**src/rtl/regfile_write_arbiter.sv**
```systemverilog
// Arbitrates the single register-file write port between ALU, load and mul/div writeback,
// registers the winning write, and tracks outstanding destination registers for hazard checks.
module regfile_write_arbiter #(
    parameter int DATA_WIDTH   = 32,
    parameter int SEL_WIDTH    = 4,
    parameter int NUM_REGS     = 16,
    parameter int STARVE_LIMIT = 3
) (
    input  logic                  clk,
    input  logic                  rst_n,
    input  logic                  issue_valid,
    input  logic [SEL_WIDTH-1:0]  issue_sel,
    input  logic                  alu_valid,
    output logic                  alu_ready,
    input  logic [SEL_WIDTH-1:0]  alu_sel,
    input  logic [DATA_WIDTH-1:0] alu_data,
    input  logic                  ld_valid,
    output logic                  ld_ready,
    input  logic [SEL_WIDTH-1:0]  ld_sel,
    input  logic [DATA_WIDTH-1:0] ld_data,
    input  logic                  md_valid,
    output logic                  md_ready,
    input  logic [SEL_WIDTH-1:0]  md_sel,
    input  logic [DATA_WIDTH-1:0] md_data,
    output logic                  out_write_en,
    output logic [SEL_WIDTH-1:0]  out_write_sel,
    output logic [DATA_WIDTH-1:0] out_write_data,
    output logic [NUM_REGS-1:0]   out_pending,
    output logic                  out_err
);

    localparam int CW = $clog2(STARVE_LIMIT + 1);

    typedef enum logic {
        RR_LD = 1'b0,
        RR_MD = 1'b1
    } rr_e;

    rr_e                   rr_q, rr_d;
    logic [CW-1:0]         starve_q, starve_d;
    logic                  write_en_q, write_en_d;
    logic [SEL_WIDTH-1:0]  write_sel_q, write_sel_d;
    logic [DATA_WIDTH-1:0] write_data_q, write_data_d;
    logic [NUM_REGS-1:0]   pend_q, pend_d;
    logic                  err_q, err_d;

    logic                  ldmd_valid;
    logic                  force_ldmd;
    logic                  pick_md;
    logic                  grant_alu;
    logic                  grant_ld;
    logic                  grant_md;
    logic                  xfer;
    logic [SEL_WIDTH-1:0]  xfer_sel;
    logic [DATA_WIDTH-1:0] xfer_data;
    logic                  target_pending;

    // Grants are gated by rst_n so every ready reads 0 while reset is held.
    always_comb begin
        ldmd_valid = ld_valid | md_valid;
        pick_md    = (rr_q == RR_MD) ? md_valid : !ld_valid;
        force_ldmd = (starve_q == CW'(STARVE_LIMIT)) && ldmd_valid;
        grant_alu  = rst_n && alu_valid && !force_ldmd;
        grant_ld   = rst_n && !grant_alu && ldmd_valid && !pick_md;
        grant_md   = rst_n && !grant_alu && ldmd_valid && pick_md;
        xfer       = grant_alu | grant_ld | grant_md;
    end

    assign alu_ready = grant_alu;
    assign ld_ready  = grant_ld;
    assign md_ready  = grant_md;

    always_comb begin
        xfer_sel  = alu_sel;
        xfer_data = alu_data;
        if (grant_ld) begin
            xfer_sel  = ld_sel;
            xfer_data = ld_data;
        end else if (grant_md) begin
            xfer_sel  = md_sel;
            xfer_data = md_data;
        end
    end

    always_comb begin
        rr_d     = rr_q;
        starve_d = starve_q;
        if (grant_ld) begin
            rr_d     = RR_MD;
            starve_d = '0;
        end else if (grant_md) begin
            rr_d     = RR_LD;
            starve_d = '0;
        end else if (grant_alu && ldmd_valid && (starve_q != CW'(STARVE_LIMIT))) begin
            starve_d = starve_q + CW'(1);
        end
    end

    // A newly issued producer must win over a retiring write to the same register.
    always_comb begin
        write_en_d     = xfer && (xfer_sel != '0);
        write_sel_d    = write_sel_q;
        write_data_d   = write_data_q;
        pend_d         = pend_q;
        err_d          = err_q;
        target_pending = 1'b0;
        if (write_en_d) begin
            write_sel_d  = xfer_sel;
            write_data_d = xfer_data;
        end
        for (int i = 1; i < NUM_REGS; i++) begin
            if (write_en_d && (xfer_sel == SEL_WIDTH'(i))) begin
                target_pending = pend_q[i];
                pend_d[i]      = 1'b0;
            end
        end
        for (int i = 1; i < NUM_REGS; i++) begin
            if (issue_valid && (issue_sel == SEL_WIDTH'(i))) begin
                pend_d[i] = 1'b1;
            end
        end
        pend_d[0] = 1'b0;
        if (write_en_d && !target_pending) begin
            err_d = 1'b1;
        end
    end

    always_ff @(posedge clk or negedge rst_n) begin
        if (!rst_n) begin
            rr_q         <= RR_LD;
            starve_q     <= '0;
            write_en_q   <= 1'b0;
            write_sel_q  <= '0;
            write_data_q <= '0;
            pend_q       <= '0;
            err_q        <= 1'b0;
        end else begin
            rr_q         <= rr_d;
            starve_q     <= starve_d;
            write_en_q   <= write_en_d;
            write_sel_q  <= write_sel_d;
            write_data_q <= write_data_d;
            pend_q       <= pend_d;
            err_q        <= err_d;
        end
    end

    assign out_write_en   = write_en_q;
    assign out_write_sel  = write_sel_q;
    assign out_write_data = write_data_q;
    assign out_pending    = pend_q;
    assign out_err        = err_q;

endmodule
```
**config.mk**
```make
export PLATFORM = asap7
export DESIGN_NAME = regfile_write_arbiter
export DESIGN_NICKNAME = d
export VERILOG_FILES = /design/src/rtl/regfile_write_arbiter.sv
export SDC_FILE = /design/constraint.sdc
export NUM_CORES = 1
export LEC_CHECK = 0
export BUFFER_PORTS_ARGS = -buffer_cell BUFx3_ASAP7_75t_R
export CORE_ASPECT_RATIO = 2
export CORE_MARGIN = 2.5
export CORE_UTILIZATION = 48
export CORNER = TC
export CTS_BUF_LIST = BUFx8_ASAP7_75t_R BUFx16f_ASAP7_75t_R
export CTS_CLUSTER_DIAMETER = 30
export DETAILED_ROUTE_END_ITERATION = 8
export MAX_ROUTING_LAYER = M5
export PLACE_DENSITY = 0.78
export SYNTH_ARGS = -nofsm -noshare
export SYNTH_HDL_FRONTEND = slang
export SYNTH_SLANG_ARGS = --single-unit
```
**constraint.sdc**
```tcl
# times in ps, capacitances in fF
create_clock -name clk -period 700 [get_ports clk]
set_input_delay 0 -clock clk [delete_from_list [all_inputs] [get_ports clk]]
set_output_delay 0 -clock clk [all_outputs]
set_load 2 [all_outputs]
```
=== Word-level counts from Yosys, hierarchy flattened ===
Index checks and enable logic that the tools add are counted.

* Register bits: 56
* Bits of input ports: 118
* Logic and storage cells: 176

* Bitwise operators: 3
* $add $sub $neg: 1
* Multiplexer cells: 55
* Equality and inequality tests: 32
* Reduce and logical (&&, ||, !) cells: 64

{| class="wikitable"
|+ Operator list
! kind !! count
|-
| 4-bit == test (second input constant) || 16
|-
| 32-bit two-way mux || 2
|-
| 1-bit two-way mux || 48
|-
| 1-bit logical AND || 41
|-
| 4-bit by 3-bit == test with 1-bit output (second input constant) || 8
|-
| 2-bit nonzero test || 16
|-
| 4-bit by 2-bit == test with 1-bit output (second input constant) || 4
|-
| 4-bit by 1-bit == test with 1-bit output (second input constant) || 2
|-
| 4-bit two-way mux || 2
|-
| 2-bit two-way mux || 3
|-
| 1-bit zero test || 5
|-
| 4-bit nonzero test || 1
|-
| 1-bit bitwise OR || 3
|-
| 3-bit nonzero test || 1
|-
| 2-bit by 1-bit adder with 2-bit output (second input constant) || 1
|-
| 2-bit == test (second input constant) || 1
|-
| 2-bit inequality test (second input constant) || 1
|}

=== Depth between registers and ports, before layout ===
Gate-level depths: netlist of the first run.

* Word-level depth: 30
* Mapped depth: 10

=== Worst setup path before layout of the first run ===
Ideal clock, no wire load.

* Kind: reg2reg
* Start point: reg rr_q
* End point: reg err_q (netlist: out_err)
* Path buffers: 2
* Period minus slack after synthesis: 346.2 ps
* Data required time: 680.6 ps
* Library setup time: 19.4 ps
* Cell stages (with the launch flop): 10
* Setup slack: 353.8 ps
* Data arrival time: 326.9 ps
* Cells stage by stage: DFFASRHQNx1 -> AND2x2 -> BUFx2 -> OR3x1 -> AO31x2 -> BUFx3 -> AND5x1 -> AOI22x1 -> AND5x1 -> AO31x2

* Longest elaborated chain between the ends: 24
* Elaborated cells on any way between the ends: 57
* Classes of those cells: eq/ne (15); mux (18); bitwise (2); reduce/logical (22)

{| class="wikitable"
|+ Ends and longest elaborated chain
! element !! RTL line !! source
|-
| from (decl) || 39 || <nowiki>rr_e rr_q, rr_d;</nowiki>
|-
| from (signal assigned) || 138 || <nowiki>rr_q <= rr_d;</nowiki>
|-
| 1-bit two-way mux (*) || 61 || <nowiki>pick_md = (rr_q == RR_MD) ? md_valid : !ld_valid;</nowiki>
|-
| 1-bit logical AND or 1-bit zero test (tied branches) || 65, 64 ||
|-
| 4-bit two-way mux or 1-bit logical AND (tied branches) || 79, 64 ||
|-
| 4-bit two-way mux or 1-bit bitwise OR (tied branches) || 76, 66 ||
|-
| 4-bit nonzero test or 1-bit bitwise OR (tied branches) || 101, 66 ||
|-
| 1-bit logical AND || 101 || <nowiki>write_en_d = xfer && (xfer_sel != '0);</nowiki>
|-
| 1-bit logical AND || 112 || <nowiki>if (write_en_d && (xfer_sel == SEL_WIDTH'(i))) begin</nowiki>
|-
| 1-bit two-way mux (15 in a row) || 112 ||
|-
| 1-bit zero test || 123 || <nowiki>if (write_en_d && !target_pending) begin</nowiki>
|-
| 1-bit logical AND (*) || 123 ||
|-
| to (signal assigned) || 144 || <nowiki>err_q <= err_d;</nowiki>
|-
| to (decl) || 45 || <nowiki>logic err_q, err_d;</nowiki>
|}

Every way passes the cells marked *; elsewhere a longest branch is shown, timed or not.
A chain may end at the register's enable or synchronous reset.

=== Worst setup path in the final report of the first run ===
* Start point: reg starve_q[0]
* End point: reg err_q (netlist: out_err)

* Longest elaborated chain between the ends: 30
* Elaborated cells on any way between the ends: 62
* Classes of those cells: eq/ne (16); mux (17); bitwise (2); reduce/logical (27)

{| class="wikitable"
|+ Ends and longest elaborated chain
! element !! RTL line !! source
|-
| from (decl) || 40 || <nowiki>logic [CW-1:0] starve_q, starve_d;</nowiki>
|-
| from (signal assigned) || 139 || <nowiki>starve_q <= starve_d;</nowiki>
|-
| 2-bit == test (*) || 62 || <nowiki>force_ldmd = (starve_q == CW'(STARVE_LIMIT)) && ldmd_valid;</nowiki>
|-
| 1-bit logical AND (*) || 62 ||
|-
| 1-bit zero test (*) || 63 || <nowiki>grant_alu = rst_n && alu_valid && !force_ldmd;</nowiki>
|-
| 1-bit logical AND (*) || 63 ||
|-
| 1-bit zero test || 64, 65 ||
|-
| 1-bit logical AND (2 in a row) || 64, 65 ||
|-
| 1-bit logical AND || 65 || <nowiki>grant_md = rst_n && !grant_alu && ldmd_valid && pick_md;</nowiki>
|-
| 4-bit two-way mux || 79 || <nowiki>end else if (grant_md) begin</nowiki>
|-
| 4-bit two-way mux || 76 || <nowiki>if (grant_ld) begin</nowiki>
|-
| 4-bit nonzero test || 101 ||
|-
| 1-bit logical AND || 101 ||
|-
| 1-bit logical AND || 112 ||
|-
| 1-bit two-way mux (15 in a row) || 112 ||
|-
| 1-bit zero test || 123 ||
|-
| 1-bit logical AND (*) || 123 ||
|}

Marks and branches as above.

==> results of run 1 <==
-- cells by family after synthesis --
family / share of synthesized area
AOI/OAI and AO/OA: 0.286
buffers and inverters: 0.100
DFF: 0.363
other: 0.00150
and+or+nand+nor: 0.250
-- layout by cell type, fill, tap and decap left out, drive strengths merged --
cell type	instances
BUF	200
AO21	118
INV	66
DFFASRHQN	56
TIEHI	56
AND3	44
AND2	42
NOR2	38
OR3	22
OA21	12
OAI21	9
NAND2	8
AOI21	7
AO31	5
OA31	4
OR4	4
OAI22	4
AO32	4
OR2	3
AND5	3
AOI22	1
TIELO	1
-- layout make-up --
type	count	area, um^2	area share
multi-input cells	328	31.3	0.396
clock inverters	2	0.175	0.00221
flip-flops and latches	56	21.2	0.268
tie cells	57	2.49	0.0315
inverters	64	2.80	0.0354
clock buffers	6	1.05	0.0133
repair buffers	194	16.7	0.211
well taps	114	3.32	0.0420
-- registers in the layout, indices dropped and copies added (netlist names) --
register,count
out_err,1
out_pending,15
out_write_data,32
out_write_en,1
out_write_sel,4
rr_q,1
starve_q,2
-- layer usage --
metal | vias to the layer above | track usage | part of all wire | wire length, um
M1 | 2007 | - | - | -
M2 | 2570 | 0.119 | 0.25 | 462
M3 | 362 | 0.178 | 0.50 | 910
M4 | 128 | 0.0422 | 0.12 | 220
M5 | 0 | 0.0618 | 0.12 | 227
M6 | 0 | - | 0 | 0
M7 | - | - | 0 | 0
-- worst paths after layout --
kind | from | endpoint | slack, ps | cells past startpoint
max | starve_q[0] | out_err | 196 | 7
min | alu_data[0] | out_write_data[0] | 0.5 | 4
max reg2reg | starve_q[0] | out_err | 196 | 7
min reg2reg | out_pending[12] | out_pending[12] | 56 | 1
max in group asynchronous | rst_n | out_pending[1] | 591 | 5
min in group asynchronous | rst_n | out_write_data[0] | 6 | 4
-- per-stage QoR --
step / util / power, mW / std cells / hold slack (ps)
floorplan: - / 0.248 / 537 / -21.2
global placement: 0.643 / 0.303 / 793 / 31.0
detailed placement: 0.643 / 0.306 / 793 / 31.4
CTS: 0.665 / 0.370 / 820 / 0.166
global route: 0.665 / 0.382 / 821 / 0.224
finish: 0.665 / 0.368 / 821 / 0.484
-- worst reg2reg max path, delay by kind of cell (launching register included) --
family	cells	stage delay, ps
AOI/OAI and AO/OA	3	139
DFF	1	75
and+or+nand+nor	4	275
-- power by group through the flow --
| stage | Combinational, mW | Clock (mW) | Sequential, mW |
|---|---|---|---|
| final | 0.181 | 0.0623 | 0.124 |
| after global routing | 0.191 | 0.0653 | 0.126 |
| after CTS | 0.182 | 0.0627 | 0.125 |
| after detailed placement | 0.179 | 0 | 0.127 |
| after global placement | 0.177 | 0 | 0.126 |
| after floorplan | 0.125 | 0 | 0.123 |
==> results.tsv, run 1 <==
metric	value	unit
Area Growth Syn to Fin	35.2	%
Req. time, crit path	734	ps
Final Cycle Share	0.720	
Max Cap Viol	0	
antenna fix cells	0	
Avg Inst Size Synth	0.121	um^2
drc violations	0	
row count	57	
# fillers	739	
count of state elements after synthesis	56	
gr usage total	0.107	
Slew HR	0.241	
Worst EP arrival	538	ps
CP max stage cell	NAND2x2	
sequential share of the synthesized area	0.363	
Mapped Area	58.5	um^2
Peak VDD IR	1700	uV
most frequent cells after synthesis	AO21x1 (113), INVx1 (64), DFFASRHQNx1 (56), AND3x1 (44), AND2x2 (41)	
io pins	175	
clock share of power	0.169	
P_sw	0.135	mW
clk buf depth	2	
crit end category	flop	
DIE HEIGHT	20.6	um
FMAX	1980	MHz
CTS tree	built	
Layout Skew	2.68	ps
Final Hold Viols	0	
crit path cell chain	OAI21x1, NAND2x2, OA31x2, OR4x1, AND2x4, AND5x1, AO31x2	
top area cells in the synthesized netlist	DFFASRHQNx1 (36%), AO21x1 (17%), AND3x1 (6.6%)	
Initial Utilization	0.492	
CTS Hold Bufs	19	
die width	12.8	um
Critical Path Start Type	flop	
Resized cells post-CTS	0	
TritonCTS Buffers	5	
slowest stage delay, CP	82	ps
power per cell area	4650	mW/mm^2
pre-CTS WS	199	ps
Pint	0.233	mW
GRT overflow	0	
routed wire length	1820	um
DRT iter0 DRCs	116	
HPWL Detailed	1530	um
Worst-path clk slew	21	ps
switch share	0.368	
vias in the first global route	5162	
Static Leak	56.7	nW
unrepaired setup endpoints after global routing	no	
combinational power share	0.493	
outcome	finished clean	
Hold/Removal Path Class	in2reg	
DRT Pass-1 Iters	4	
leading area contributor after synthesis	DFFASRHQNx1	
H-tree depth	2	
DR WL/cell	2.22	um
setup TNS	0	ps
worst skew pair latency	50	ps
Die Area	264	um^2
Final #Nets	824	
Final Critical Period	504	ps
first-pass GRT wire length	2750	um
synth warn	1	
Setup CP Type	reg2reg	
final instance area	79.1	um^2
CORE AREA	119	um^2
ys async rst share	1.00	
largest net degree at the start of global routing	71	
remaining antenna violation count	0	
Synth cell types	29	
gpl congestion	0.734	
share of the synthesized area in the top cell type	0.363	
crit-path max FO	70	
dpl cell area	76.4	um^2
vias	5067	
CP delay by family, top	simple AND/OR/NAND/NOR gates	
port bufs	173	
Post-CTS Setup Inserts	0	
CTS Sinks	56	
ys flop type	DFFASRHQNx1	
# setup viols final	0	
most common cell in the netlist	AO21x1	
fraction of layout cells with a size suffix above 1	0.388	
CTS root buffer	BUFx8	
Reg power frac	0.338	
Least-Margin Pin Slew	243	ps
Mapped Cells	482	
PnR worst setup slack	196	ps
Crit path buffers/inverters	0	
DR vias/cell	6.17	
Slew Viols, Final	0	
Power figures use the tool's default switching activity.
==> run 2: changes to the inputs <==
Clock period 700 ps to 520 ps, I/O delays scaled along.
==> run 2 against run 1 <==
Net effect:
- global-route usage about the same
- clock skew decreased by 0.52 ps
- critical endpoint unchanged
- critical path type unchanged
- the flow now finishes with violations (hold timing)
- clock power up 32%
- cell count is 1.6% higher
- highest routed layer unchanged
- critical path depth stayed put
- sequential power grew 35%
- worst hold slack got worse by 5.3 ps
- maximum frequency rose by 22%
==> results.tsv, run 2 (synthesis results as in run 1) <==
metric	value	unit	change
unrepaired setup endpoints after global routing	no		
row count	57		unchanged
Area Growth Syn to Fin	37.2	%	
combinational power share	0.496		+0.003
DR WL/cell	2.18	um	-1.5%
Slew HR	0.331		+0.0900
CP max stage cell	DFFASRHQNx1		
largest net degree at the start of global routing	71		unchanged
H-tree depth	2		unchanged
Slew Viols, Final	0		unchanged
crit-path max FO	70		unchanged
crit end category	flop		
FMAX	2430	MHz	+22%
Critical Path Start Type	flop		
crit path cell chain	NOR2x1, OA21x2, OA31x2, OR4x1, AND2x4, AND5x1, AO31x2		
Setup CP Type	reg2reg		
Final Critical Period	412	ps	-92.1 ps
Initial Utilization	0.492		unchanged
DRT iter0 DRCs	120		+3.4%
Hold/Removal Path Class	in2async		
P_sw	0.186	mW	+37%
Worst EP arrival	446	ps	-92 ps
most frequent cells in the layout	BUFx3 (179), AO21x1 (113), INVx1 (64)		
busiest grt layer	M3		
routed wire length	1820	um	+0.11%
worst skew pair latency	50	ps	about the same
CTS Sinks	56		unchanged
CP delay by family, top	simple AND/OR/NAND/NOR gates		
M2 GRT Util	0.118		-0.000783
Final #Nets	837		+1.6%
gr usage total	0.107		-0.000393
vias in the first global route	5150		-0.23%
setup TNS	0	ps	unchanged
vias	5185		+2.3%
clk buf depth	2		unchanged
die width	12.8	um	unchanged
GRT overflow	0		unchanged
fraction of layout cells with a size suffix above 1	0.399		+0.0111
antenna fix cells	0		unchanged
power per cell area	6180	mW/mm^2	+33%
Layout Skew	2.16	ps	-0.519 ps
Req. time, crit path	554	ps	-180 ps
TritonCTS Buffers	5		unchanged
CORE AREA	119	um^2	unchanged
total design power	0.496	mW	+35%
GR Util M4	0.0412		-0.00106
clock share of power	0.165		-0.004
remaining antenna violation count	0		unchanged
gpl congestion	0.709		-3.5%
drc violations	0		unchanged
port bufs	173		unchanged
non-filler instance count after layout	834		+1.6%
DR vias/cell	6.22		+0.73%
Core Util, Final	0.676		+0.0102
# setup viols final	0		unchanged
Die Area	264	um^2	unchanged
DRT Pass-1 Iters	3		-1
Max Cap Viol	0		unchanged
Pint	0.311	mW	+34%
HPWL Detailed	1530	um	unchanged
Worst-path clk slew	20	ps	about the same
CTS tree	built		
Reg power frac	0.339		about the same
Static Leak	57.9	nW	+2.0%
M3 Use GR	0.178		about the same
Peak VDD IR	1860	uV	+9.7%
max reg flops	32		unchanged
Final Hold Viols	5		+5
# fillers	686		-7.2%
DIE HEIGHT	20.6	um	unchanged
commonest non-fill, non-tap cell in the layout	BUFx3		
slowest stage delay, CP	80	ps	-2 ps
Final Cycle Share	0.792		+0.0721
Post-CTS Setup Inserts	0		unchanged
Least-Margin Pin Slew	214	ps	-28.8 ps
Crit path buffers/inverters	0		unchanged
failing checks	hold timing		
first-pass GRT wire length	2730	um	-0.62%
outcome	complete, but fails checks		
final hold slack	-4.80	ps	-5.28 ps
dpl cells	798		+0.63%
CTS root buffer	BUFx8		
io pins	175		unchanged
switch share	0.374		+0.00642
[run 2: worst paths after layout]
check,from,cells after the start,end,slack (ps)
max reg2reg,rr_q,7,out_err,108
min reg2reg,out_write_sel[3],1,out_write_sel[3],57
min,rst_n,3,out_write_sel[2],-5
max,rr_q,7,out_err,108
min in group clk,alu_data[20],4,out_write_data[20],0.8
max in group asynchronous,rst_n,3,out_pending[14],462
[run 2: per-layer routing]
layer / share of wire / wire length (um)
M6: 0 / 0
M5: 0.13 / 236
M3: 0.49 / 900
M2: 0.25 / 452
M7: 0 / 0
M4: 0.13 / 232
[run 2: power by group through the flow]
stage | Clock, mW | Combinational, mW | Sequential (mW)
final | 0.0821 | 0.246 | 0.168
after global routing | 0.0868 | 0.258 | 0.170
after CTS | 0.0839 | 0.247 | 0.168
after detailed placement | 0 | 0.242 | 0.171
after global placement | 0 | 0.239 | 0.170
after floorplan | 0 | 0.168 | 0.166
[run 2: what timing repair did]
item	CTS	global route
hold buffers	28	0
hold endpoints to repair	85	0
resized for setup	0	0
[run 2: final cells by class]
class | instances | area (um^2) | area share
Multi-Input combinational cell | 328 | 31.3 | 0.390
Sequential cell | 56 | 21.2 | 0.264
Timing Repair Buffer | 207 | 17.7 | 0.220
Tap cell | 114 | 3.32 | 0.0414
Inverter | 64 | 2.80 | 0.0349
Tie cell | 57 | 2.49 | 0.0311
Clock buffer | 5 | 0.875 | 0.0109
Clock inverter | 3 | 0.539 | 0.00672
[run 2: metrics by stage]
stage               worst slack, ps  instance area [um^2]
floorplan                       174                  60.9
global placement                110                  76.8
finish                          108                  80.3
detailed placement              107                  76.8
CTS                             105                  80.3
global route                   99.3                  80.3
[run 2: worst min-delay path, cell delays in order]
cell and delay, ps:
BUFx2 13, BUFx3 16, BUFx3 59
==> run 3: changes to the inputs <==
Settings changed: ABC_AREA from default to 1, CORE_UTILIZATION 48 to 46, PLACE_DENSITY 0.78 to 0.79.
Clock period 520 ps to 350 ps, I/O delays scaled along.
==> run 3 against run 2 <==
Net effect:
- routed wire length rose by 4.4%
- sequential cell count stayed put
- first-iteration DRC count shrank 4.2%
- synthesized cell count increased by 2.3%
- the flow now finishes without violations
- largest cell class unchanged
- critical path type unchanged
- highest routed layer unchanged
- worst hold slack better by 6.0 ps
- combinational power up 63%
==> results.tsv, run 3 <==
metric	value	unit	change
outcome	finished clean		
remaining antenna violation count	0		unchanged
io pins	175		unchanged
ys async rst share	1.00		unchanged
crit path cell chain	INVx2, NAND2x2, NAND2x2, INVx4, NOR2x2, NAND2x2, INVx2, NOR2x2, AND2x2, AOI21x1, BUFx6f, OAI21x1, NOR2x1, NAND3x1, OAI21x1		
Final Cycle Share	0.981		+0.189
CTS root buffer	BUFx8		
row count	58		+1.8%
clock share of power	0.154		-0.011
most frequent cells after synthesis	AO21x1 (99), INVx1 (81), AND3x1 (71), DFFASRHQNx1 (56), NOR2x1 (48)		
CORE AREA	123	um^2	+3.9%
Final Hold Viols	0		-5
Avg Inst Size Synth	0.119	um^2	-2.3%
antenna fix cells	0		unchanged
max reg flops	32		unchanged
GRT overflow	0		unchanged
H-tree depth	2		unchanged
Reg power frac	0.335		-0.004
Mapped Area	58.5	um^2	about the same
flop-to-flop setup slack	7	ps	-101 ps
DRT iter0 DRCs	115		-4.2%
crit-path max FO	7		-90%
CP max stage cell	DFFASRHQNx1		
# setup viols final	0		unchanged
M3 Routed Length	1010	um	+12%
Worst EP arrival	377	ps	-69 ps
unrepaired setup endpoints after global routing	yes		
setup TNS	0	ps	unchanged
R2R cell count	15		+8
count of state elements after synthesis	56		unchanged
dpl cells	850		+6.5%
r2r endpoint	out_err		
most common cell in the netlist	AO21x1		
Layout Skew	3.15	ps	+0.991 ps
Setup CP Type	reg2reg		
Critical Path Start Type	flop		
CP dominant cell by count	NAND2x2		
final instance area	86.7	um^2	+8.0%
most frequent cells in the layout	BUFx3 (207), AO21x1 (99), INVx1 (74)		
Initial Utilization	0.474		-0.0187
synth warn	1		unchanged
Static Leak	67.0	nW	+16%
die width	13.0	um	+1.3%
dpl cell area	81.2	um^2	+5.7%
HPWL Detailed	1590	um	+3.7%
slowest stage delay, CP	69	ps	-11 ps
Req. time, crit path	384	ps	-171 ps
DIE HEIGHT	20.9	um	+1.6%
M4 Wirelength	236	um	+1.7%
drc violations	0		unchanged
sequential share of the synthesized area	0.363		about the same
Mapped Cells	493		+2.3%
Synth cell types	25		-14%
final hold slack	1.21	ps	+6.00 ps
DR WL/cell	2.10	um	-3.7%
gpl congestion	0.728		+2.7%
clk buf depth	2		unchanged
Worst-path clk slew	23	ps	+3 ps
Die Area	272	um^2	+2.9%
# fillers	671		-2.2%
commonest non-fill, non-tap cell in the layout	BUFx3		
top area cells in the synthesized netlist	DFFASRHQNx1 (36%), AO21x1 (15%), AND3x1 (11%)		
RR Startpoint	rr_q		
worst skew pair latency	51	ps	about the same
crit end category	flop		
non-filler instance count after layout	905		+8.5%
Core Util, Final	0.702		+0.0264
Slew HR	0.632		+0.301
P_sw	0.303	mW	+63%
port bufs	173		unchanged
Slew Viols, Final	0		unchanged
Area Growth Syn to Fin	48.2	%	
Final Critical Period	343	ps	-68.5 ps
M2 wire length	454	um	+0.44%
first-pass GRT wire length	2780	um	+1.9%
vias	5557		+7.2%
DR vias/cell	6.14		-1.2%
multi-input logic area	31.4	um^2	+0.37%
Max Cap Viol	0		unchanged
FMAX	2910	MHz	+20%
ys flop type	DFFASRHQNx1		
TritonCTS Buffers	5		unchanged
fraction of layout cells with a size suffix above 1	0.398		-0.000639
switch share	0.387		+0.0132
largest net degree at the start of global routing	57		-20%
vias in the first global route	5407		+5.0%
leading area contributor after synthesis	DFFASRHQNx1		
Pint	0.479	mW	+54%
routed wire length	1900	um	+4.4%
worst setup path end	out_err		
DRT Pass-1 Iters	4		+1
Storage cell area	21.2	um^2	unchanged
share of the synthesized area in the top cell type	0.363		about the same
Hold/Removal Path Class	in2async		
Peak VDD IR	2800	uV	+50%
Final #Nets	906		+8.2%
Least-Margin Pin Slew	118	ps	-96.4 ps
CTS tree	built		
Setup crit start	rr_q		
CTS Sinks	56		unchanged
combinational power share	0.512		+0.016
power per cell area	9020	mW/mm^2	+46%
gr usage total	0.106		-0.000146
## run 3: changes by cell type in the layout (fill, tap and decap cells not counted), moves of 10 or more
cell,previous run,this run
BUFx3,179,207
AO21x1,113,99
BUFx2,28,43
NAND2x1,7,27
OR3x1,22,0
AND3x1,44,71
INVx2,0,10
INVx1,64,74
AND2x2,41,5
## run 3: repair_timing
action                     in CTS  in global routing
pin swaps                       0                 14
setup buffers                   0                  2
cloned                          0                  2
hold endpoints to repair      100                  1
setup endpoints to repair       3                 38
gates resized for setup         0                 17
hold buffers                   42                  1
## run 3: per-layer routing
layer  GRT usage  up-vias  share of wire
M4        0.0409      136           0.12
M1             -     2156              -
M2         0.119     2893           0.24
M5        0.0512        0           0.11
M7             -        -              0
M3         0.185      372           0.53
M6             -        0              0
## run 3: worst min-delay path by stage
stage            startpoint                 end  slack, ps
2_1_floorplan         rst_n             out_err        -21
3_3_place_gp          rst_n        out_write_en         28
3_5_place_dp          rst_n        out_write_en         29
4_1_cts         ld_data[30]  out_write_data[30]        0.3
5_1_grt        alu_data[18]  out_write_data[18]          3
6_report              rst_n    out_write_sel[2]          1
## run 3: stage by stage
step                      setup WS [ps]  total power, mW
final                              6.67            0.782
after global routing              -6.80            0.810
after CTS                         -1.16            0.776
after detailed placement           3.11            0.650
after global placement             6.93            0.646
after floorplan                   -5.08            0.499
## run 3: cells by family after synthesis
logic type | after synthesis | synth area share
AOI/OAI and AO/OA | 143 | 0.233
buffers and inverters | 113 | 0.107
DFF | 56 | 0.363
other | 2 | 0.00150
and+or+nand+nor | 179 | 0.296
## run 3: worst max-delay path: cells and delay by family (launching register included)
kind / cells / cell delay, ps
compound gates: 3 / 44
buf+inv: 4 / 72
flops: 1 / 69
simple gates: 8 / 136
## run 3: power groups by stage
stage          logic, mW  clock network (mW)  registers (mW)
2_1_floorplan      0.238                   0           0.261
3_3_place_gp       0.380                   0           0.265
3_5_place_dp       0.384                   0           0.266
4_1_cts            0.393               0.121           0.262
5_1_grt            0.420               0.126           0.264
6_report           0.400               0.120           0.262
## run 3: area by class of cell
type / instances / share of cell area
sequential: 56 / 0.245
inverter: 86 / 0.0461
clock buffer: 5 / 0.0101
timing repair buffer: 260 / 0.265
clock inverter: 3 / 0.00320
tie: 57 / 0.0288
tap: 116 / 0.0390
multi-input combinational: 322 / 0.363
